$ cat config.mk
export PLATFORM = asap7
export DESIGN_NAME = booth_mult_seq
export DESIGN_NICKNAME = d
export VERILOG_FILES = /design/src/rtl/booth_pkg.sv /design/src/rtl/booth_digit_enc.sv /design/src/rtl/booth_mult_seq.sv
export SDC_FILE = /design/constraint.sdc
export NUM_CORES = 1
export LEC_CHECK = 0
export BUFFER_PORTS_ARGS = -buffer_cell BUFx2_ASAP7_75t_R
export CAP_MARGIN = 0
export CORE_AREA = 1.2 1.2 12 13.3
export CORNER = BC
export CTS_CLUSTER_SIZE = 14
export DETAILED_ROUTE_END_ITERATION = 12
export DIE_AREA = 0 0 13.2 14.5
export GPL_ROUTABILITY_DRIVEN = 0
export PLACE_DENSITY = 0.82
export SYNTH_ARGS = -nofsm -noshare
export SYNTH_HDL_FRONTEND = slang
export SYNTH_SLANG_ARGS = --single-unit
export TNS_END_PERCENT = 10
$ cat constraint.sdc
# times in ps, capacitances in fF
create_clock -name clk -period 570 [get_ports clk]
set_input_delay 28.5 -clock clk [delete_from_list [all_inputs] [get_ports clk]]
set_output_delay 28.5 -clock clk [all_outputs]
set_load 0.5 [all_outputs]
$ cat src/rtl/booth_pkg.sv
// rtl/booth_pkg.sv - shared types and helpers for the radix-4 Booth multiplier
package booth_pkg;

    typedef enum logic [1:0] {
        IDLE,
        BUSY,
        DONE
    } booth_state_t;

    typedef struct packed {
        logic neg;
        logic one;
        logic two;
    } booth_digit_t;

    // Unsigned operands need one extra digit so the zero-extended MSB is covered.
    function automatic int unsigned booth_digits(input logic is_signed, input int unsigned width);
        return is_signed ? (width / 2) : (width / 2 + 1);
    endfunction

endpackage

$ cat src/rtl/booth_digit_enc.sv
// rtl/booth_digit_enc.sv - radix-4 Booth recoder for one overlapping 3-bit multiplier window
import booth_pkg::*;

module booth_digit_enc (
    input  logic [2:0]   bits,
    output booth_digit_t digit
);

    always_comb begin
        digit.neg = bits[2] & ~(bits[1] & bits[0]);
        digit.one = bits[1] ^ bits[0];
        digit.two = (bits[2] & ~bits[1] & ~bits[0]) | (~bits[2] & bits[1] & bits[0]);
    end

endmodule

$ cat src/rtl/booth_mult_seq.sv
// rtl/booth_mult_seq.sv - iterative radix-4 Booth multiplier, one digit per clock
import booth_pkg::*;

module booth_mult_seq #(
    parameter int WIDTH       = 8,
    parameter int APPROX_BITS = 4
) (
    input  logic                 clk,
    input  logic                 rst_n,
    input  logic                 in_valid,
    output logic                 in_ready,
    input  logic [WIDTH-1:0]     x,
    input  logic [WIDTH-1:0]     y,
    input  logic                 is_signed,
    input  logic                 approx,
    input  logic                 flush,
    output logic                 out_valid,
    input  logic                 out_ready,
    output logic [2*WIDTH-1:0]   p,
    output logic                 busy
);

    localparam int EXT_W = WIDTH + 2;
    localparam int ACC_W = 2 * WIDTH + 2;
    localparam int CNT_W = $clog2(WIDTH / 2 + 2);
    localparam logic [ACC_W-1:0] APPROX_MASK = {ACC_W{1'b1}} << APPROX_BITS;

    booth_state_t     state_q, state_d;
    logic [ACC_W-1:0] x_q, x_d;
    logic [EXT_W:0]   y_q, y_d;
    logic             signed_q, signed_d;
    logic             approx_q, approx_d;
    logic [CNT_W-1:0] cnt_q, cnt_d;
    logic [ACC_W-1:0] acc_q, acc_d;

    booth_digit_t     digit;
    logic [ACC_W-1:0] mag;
    logic [ACC_W-1:0] term;
    logic [CNT_W-1:0] last_cnt;

    // y_q keeps the implicit y[-1] in bit 0, so the low three bits are always the current window.
    booth_digit_enc u_digit_enc (
        .bits  (y_q[2:0]),
        .digit (digit)
    );

    // x_q already carries the 4^i weight, so no barrel shifter is needed.
    always_comb begin
        mag = '0;
        if (digit.two) begin
            mag = x_q << 1;
        end else if (digit.one) begin
            mag = x_q;
        end
        term = digit.neg ? (~mag + ACC_W'(1)) : mag;
        if (approx_q) begin
            term = term & APPROX_MASK;
        end
    end

    assign last_cnt = CNT_W'(booth_digits(signed_q, WIDTH) - 1);

    always_comb begin
        state_d  = state_q;
        x_d      = x_q;
        y_d      = y_q;
        signed_d = signed_q;
        approx_d = approx_q;
        cnt_d    = cnt_q;
        acc_d    = acc_q;
        case (state_q)
            IDLE: begin
                if (in_valid) begin
                    x_d      = {{(ACC_W - WIDTH){x[WIDTH-1] & is_signed}}, x};
                    y_d      = {{2{y[WIDTH-1] & is_signed}}, y, 1'b0};
                    signed_d = is_signed;
                    approx_d = approx;
                    cnt_d    = '0;
                    acc_d    = '0;
                    state_d  = BUSY;
                end
            end
            BUSY: begin
                acc_d = acc_q + term;
                x_d   = x_q << 2;
                y_d   = {{2{y_q[EXT_W]}}, y_q[EXT_W:2]};
                cnt_d = cnt_q + CNT_W'(1);
                if (cnt_q == last_cnt) begin
                    state_d = DONE;
                end
            end
            DONE: begin
                if (out_ready) begin
                    state_d = IDLE;
                end
            end
            default: state_d = IDLE;
        endcase
        if (flush) begin
            state_d = IDLE;
        end
    end

    always_ff @(posedge clk or negedge rst_n) begin
        if (!rst_n) begin
            state_q  <= IDLE;
            x_q      <= '0;
            y_q      <= '0;
            signed_q <= 1'b0;
            approx_q <= 1'b0;
            cnt_q    <= '0;
            acc_q    <= '0;
        end else begin
            state_q  <= state_d;
            x_q      <= x_d;
            y_q      <= y_d;
            signed_q <= signed_d;
            approx_q <= approx_d;
            cnt_q    <= cnt_d;
            acc_q    <= acc_d;
        end
    end

    assign in_ready  = (state_q == IDLE);
    assign busy      = (state_q == BUSY);
    assign out_valid = (state_q == DONE);
    assign p         = acc_q[2*WIDTH-1:0];

endmodule
* After elaboration in Yosys (flattened, before gate mapping)
Index checks and enable logic that the tools add are counted.
** Word-level totals
- Input bits :: 23
- Memory bits (read-only) :: 0
- Flip-flop bits (word level) :: 54
- Memories kept :: 0
- Output and inout bits :: 19
- Bits in writable memories :: 0
- Latch bits :: 0
** Operators by class
- Add/sub/neg operators :: 4
- Div/mod/pow operators :: 0
- Multiply operators :: 0
- Bitwise gates (word level) :: 16
- Muxes and demuxes :: 18
- Shifts and indexed selects :: 0
- Eq/ne operators :: 7
- Reduce and logical (&&, ||, !) cells :: 6
- Order comparisons :: 0
** Operator list (count)
- $mux W18 :: 5
- $pmux W18 S2 :: 2
- $pmux W11 S2 :: 1
- $add A18 B1 Y18 const B :: 1
- $add A18 B18 Y18 :: 1
- $not A18 Y18 :: 1
- $mux W11 :: 1
- $ne A3 B2 Y1 const B :: 3
- $and A1 B1 Y1 :: 8
- $mux W2 :: 4
- $pmux W2 S3 :: 1
- $pmux W3 S2 :: 1
- $reduce_and A3 Y1 :: 2
- $not A1 Y1 :: 5
- $mux W4 :: 1
- $reduce_and A2 Y1 :: 2
- $add A3 B1 Y3 const B :: 1
- $eq A3 B3 Y1 :: 1
- $mux W3 :: 1
- $sub A3 B1 Y3 const B :: 1
- $eq A2 B1 Y1 const B :: 1
- $eq A2 B2 Y1 const B :: 1
- $logic_not A2 Y1 :: 1
- $ne A2 B2 Y1 const B :: 1
- other kinds (4) :: 4

* Depth between registers and ports, before layout
- Depth in word-level cells :: 11
- Mapped depth :: 18

* Cells and area by module
Synthesis repeated with hierarchy kept, for this count alone.
** Second synthesis, totals
- Cell total of the unflattened synthesis :: 480
- Area, all modules :: 63.044 um^2
** Modules (own cells, without submodules)
- booth_mult_seq :: area an instance 62.446 um^2, cells an instance 474, sequential area each 18.954 um^2, times used 1
- booth_digit_enc :: area an instance 0.598 um^2, cells an instance 6, sequential area each 0.000 um^2, times used 1

* Worst setup path before layout
No wires, ideal clock.
- Path kind :: reg-to-reg
- From :: register y_q[1]
- To :: register acc_q[13]
- Buffers on the path :: 2
- Setup slack :: 149.7 ps
- Data arrival time :: 405.4 ps
- Setup time :: 14.9 ps
- Stages on the path, launching flop included :: 17
- Cells stage by stage :: DFFASRHQNx1 BUFx6f BUFx2 XNOR2x2 AO21x1 OA22x2 NOR2x1 FAx1 INVx1 FAx1 MAJx2 OA211x2 OR5x1 AO21x1 OA21x2 XOR2x2 AO32x1
** Between the ends
- Word-level cells in the longest chain between the ends :: 11
- Elaborated cells between the ends (all ways) :: 18
- Classes of those cells :: add/sub (2); mux (5); bitwise (11)
** RTL lines
- start: declaration :: line booth_mult_seq.sv:30 : logic [EXT_W:0] y_q, y_d;
- start signal: assignment :: line booth_mult_seq.sv:116 : y_q <= y_d;
- $not A1 Y1 :: line booth_digit_enc.sv:12 : digit.two = (bits[2] & ~bits[1] & ~bits[0]) | (~bits[2] & bits[1] & bits[0]);
- $and A1 B1 Y1 (2 in a row) :: line booth_digit_enc.sv:12
- $or A1 B1 Y1 :: line booth_digit_enc.sv:12
- $mux W18 :: line booth_mult_seq.sv:50 : if (digit.two) begin
- $not A18 Y18 :: line booth_mult_seq.sv:55 : term = digit.neg ? (~mag + ACC_W'(1)) : mag;
- $add A18 B1 Y18 :: line booth_mult_seq.sv:55
- $mux W18 * :: line booth_mult_seq.sv:55
- $mux W4 :: line booth_mult_seq.sv:56 : if (approx_q) begin
- $add A18 B18 Y18 * :: line booth_mult_seq.sv:84 : acc_d = acc_q + term;
- $pmux W18 S2 * :: line booth_mult_seq.sv:71 : case (state_q)
- end signal: assignment :: line booth_mult_seq.sv:112 : acc_q <= '0;
- end signal: assignment :: line booth_mult_seq.sv:120 : acc_q <= acc_d;
- end: declaration :: line booth_mult_seq.sv:34 : logic [ACC_W-1:0] acc_q, acc_d;
Every way passes the cells marked *; elsewhere a longest branch is shown, timed or not.
A chain may end at the register's enable or synchronous reset.

* Worst setup path in the final report
- From :: register y_q[2]
- To :: register acc_q[13]
The elaborated chain is that of the path after synthesis.

==> impl_results.md <==
- Routed Antenna Nets: 0
- Slew Limit Fails: 0
- Clk sinks: 50
- Post-Route WL: roughly 1600 um
- Hold Vio Cnt, Final: 0
- Mapped Area: 77.5 sq um
- Clock Pin Slew Worst Setup and Hold Paths: approximately 24 ps
- CTS Root Cell: BUFx4
- RSZ-0062 raised after global routing: no
- Post-Syn Instances: 600
- Worst Hold Class: in -> async
- Part of the Yosys area used for sequential elements: 24.5%
- CTS tree: built
- CP bufs+invs: 2
- CP cell instances: INVx2, AO21x1, OA22x2, NOR2x1, FAx1, INVx1, FAx1, MAJx2, OA211x2, OR5x1, AO21x1, OA21x2, XOR2x2, AO32x1
- Syn-to-layout area delta: 6.87%
- # setup viols final: 0
- Relative slew slack: a little under a third
- Leak pwr: 43.2 nW
- Data required, critical path: just over 600 ps
- Fin nets: approximately 680
- Crit-path slowest cell: DFFASRHQNx1
- Register bit count reported by yosys: 50
- Dominant cells by area after synthesis: DFFASRHQNx1, OA211x2, OR3x1
- Synth cell types: 45
- Post-synth top area share: 24.5%
- Pin count of the biggest net entering global routing: 51
- TritonCTS Buffers: 5
- Vias in the first global route: roughly 5400
- Final hold slack: between 0.9 and 1 ps
- Worst-Skew Late Latency: 47 ps
- Main synth FF type: DFFASRHQNx1
- Die Y: 14.5 um
- Period utilisation layout: approximately four fifths
- Post-DP HPWL: 1210 um
- Routed length per placed instance: ~2.2 um
- Crit path launch type: register
- Via count: approximately 6000
- Layout cell share with drive strength beyond 1: between 30% and 40%
- Setup_tns: 0 ps
- Overall power: approximately 0.0012 W
- Die Area: around 190 sq um
- Critical path endpoint category: register
- Starting Density: between 60 and 70%
- CTS Buffer Depth: 2
- Vias per cell: 8.06
- Core area: roughly 130 sq um
- Number of max-cap violations: 0
- Worst Max-Slew Pin Slew: roughly 220 ps
- First-pass GRT wire length: 2610 um
- Final core occ: 64.9%
- H-tree depth: 2
- CP arrival: a little under 500 ps
- # rows: 44
- Status: completed
- Io pins: 42
- Worst stage delay on the critical path: between 90 and 100 ps
- Crit path max-delay family: compound AO/OA/AOI/OAI gates
- Skew final: approximately 4.0 ps
- Global route overflow: 0
- Worst VDD drop: 0.00636 V
- Area after DPL: 81.3 sq um
- Fin area: about 83 sq um
- PD cells: about 14000 nW/um^2
- Total GRT Usage: about a tenth
- 1st-pass router iterations: 4
- Dominant cell type by area after synthesis: DFFASRHQNx1
- Yosys warning count: 1
- Diode count: 0
- Worst setup path class: reg -> reg
- Postcts setup bufs: 0
- Fin crit period: 451 ps
- Avg Inst Size Synth: about 0.13 sq um
- Fmax: between 2000 and 2500 MHz
- Commonest cells after routing, fill and taps aside: DFFASRHQNx1, TIEHIx1, BUFx2
- Die Width: ~13 um
- Crit Path Max Fanout: 18
- Asr flop ratio synth: 100%
- PortBufs: 41
- DRT iter0 DRCs: roughly 200
- # DRC: 0
==> what timing repair did <==
item                                   CTS  global route
gates resized for setup                  0             0
endpoints found under the hold margin    6             0
hold buffers                             6             0
setup endpoints to repair                0             0
==> cell families (layout without fill, tap and decap cells) <==
family,after synthesis,after routing,synth area share [%]
other,1,50,0.0564
buffers and inverters,101,109,8.43
AND/OR/NAND/NOR,199,199,23.8
adder cells (fa/ha/maj),10,10,1.88
XOR/XNOR,24,24,5.04
AO/OA/AOI/OAI,215,215,36.4
flip-flops,50,50,24.5
==> registers in the layout, indices dropped and copies added, names as in the netlist <==
signal,cells
y_q,11
signed_q,1
cnt_q,3
acc_q,16
approx_q,1
x_q,16
state_q,2
==> synth_stat cells, types with 2 or more instances <==
| master | n |
|---|---|
| OR5x1 | 5 |
| DFFASRHQNx1 | 50 |
| XOR2x2 | 5 |
| AO32x1 | 15 |
| AO22x1 | 7 |
| BUFx3 | 6 |
| NAND2x1 | 34 |
| OAI22x1 | 4 |
| AO221x1 | 14 |
| AO21x1 | 33 |
| AOI21x1 | 18 |
| MAJx2 | 8 |
| AND2x2 | 23 |
| BUFx2 | 40 |
| NOR3x1 | 2 |
| AND4x1 | 9 |
| AOI211x1 | 10 |
| XNOR2x2 | 15 |
| OA211x2 | 32 |
| XNOR2x1 | 4 |
| NAND3x1 | 3 |
| AND5x1 | 2 |
| OA31x2 | 9 |
| NOR2x1 | 27 |
| AND3x1 | 31 |
| BUFx6f | 6 |
| AOI22x1 | 3 |
| OA22x2 | 7 |
| OA21x2 | 26 |
| OR3x1 | 35 |
| AO211x2 | 8 |
| FAx1 | 2 |
| OR4x1 | 7 |
| OAI21x1 | 18 |
| AOI221x1 | 2 |
| INVx1 | 46 |
| AO31x2 | 8 |
| INVx2 | 2 |
| OR2x2 | 18 |
==> cell type report <==
| type | count | area, sq um |
|---|---|---|
| clock inverter | 3 | 0.554 |
| tap | 88 | 2.57 |
| sequential | 50 | 19.0 |
| clock buffer | 5 | 0.510 |
| multi-input combinational | 448 | 52.0 |
| inverter | 49 | 2.22 |
| timing repair buffer | 52 | 3.86 |
| fill | 661 | 44.8 |
| tie | 50 | 2.19 |
==> through the flow <==
step | setup slack, ps | cells
global placement | 129 | 731
floorplan | 150 | 649
finish | 119 | 745
CTS | 121 | 745
global route | 107 | 745
detailed placement | 125 | 731
==> power by group <==
group          internal, W  switching (W)  total [W]
Clock            0.0000266      0.0000521  0.0000787
Combinational     0.000443       0.000424   0.000868
Sequential        0.000163      0.0000645   0.000227
==> routing by layer <==
metal | vias to the layer above | wire (um) | track usage, %
M7 | - | 0 | 0
M6 | 0 | 0 | 0
M5 | 0 | 24 | 1.76
M4 | 28 | 160 | 1.90
M3 | 410 | 885 | 22.6
M2 | 3321 | 554 | 22.5
M1 | 2249 | - | -
==> worst reg2reg max path: stages, from the launching register on <==
cell and delay, ps:
DFFASRHQNx1 91, INVx2 47, AO21x1 27, OA22x2 19
NOR2x1 12, FAx1 25, INVx1 19, FAx1 24
MAJx2 31, OA211x2 24, OR5x1 35, AO21x1 24
OA21x2 22, XOR2x2 24, AO32x1 18
==> path summary, 6_finish.rpt <==
path,startpoint,end,slack (ps),cells after the start
worst max-delay path,y_q[2],acc_q[13],119,14
worst min-delay path,rst_n,acc_q[5],0.9,1
worst max register to register,y_q[2],acc_q[13],119,14
worst min register to register,y_q[6],y_q[6],40,1
max in group asynchronous,rst_n,x_q[4],518,1
min in group clk,approx,approx_q,4,3
Note: power is estimated with default switching activity, not from simulation.
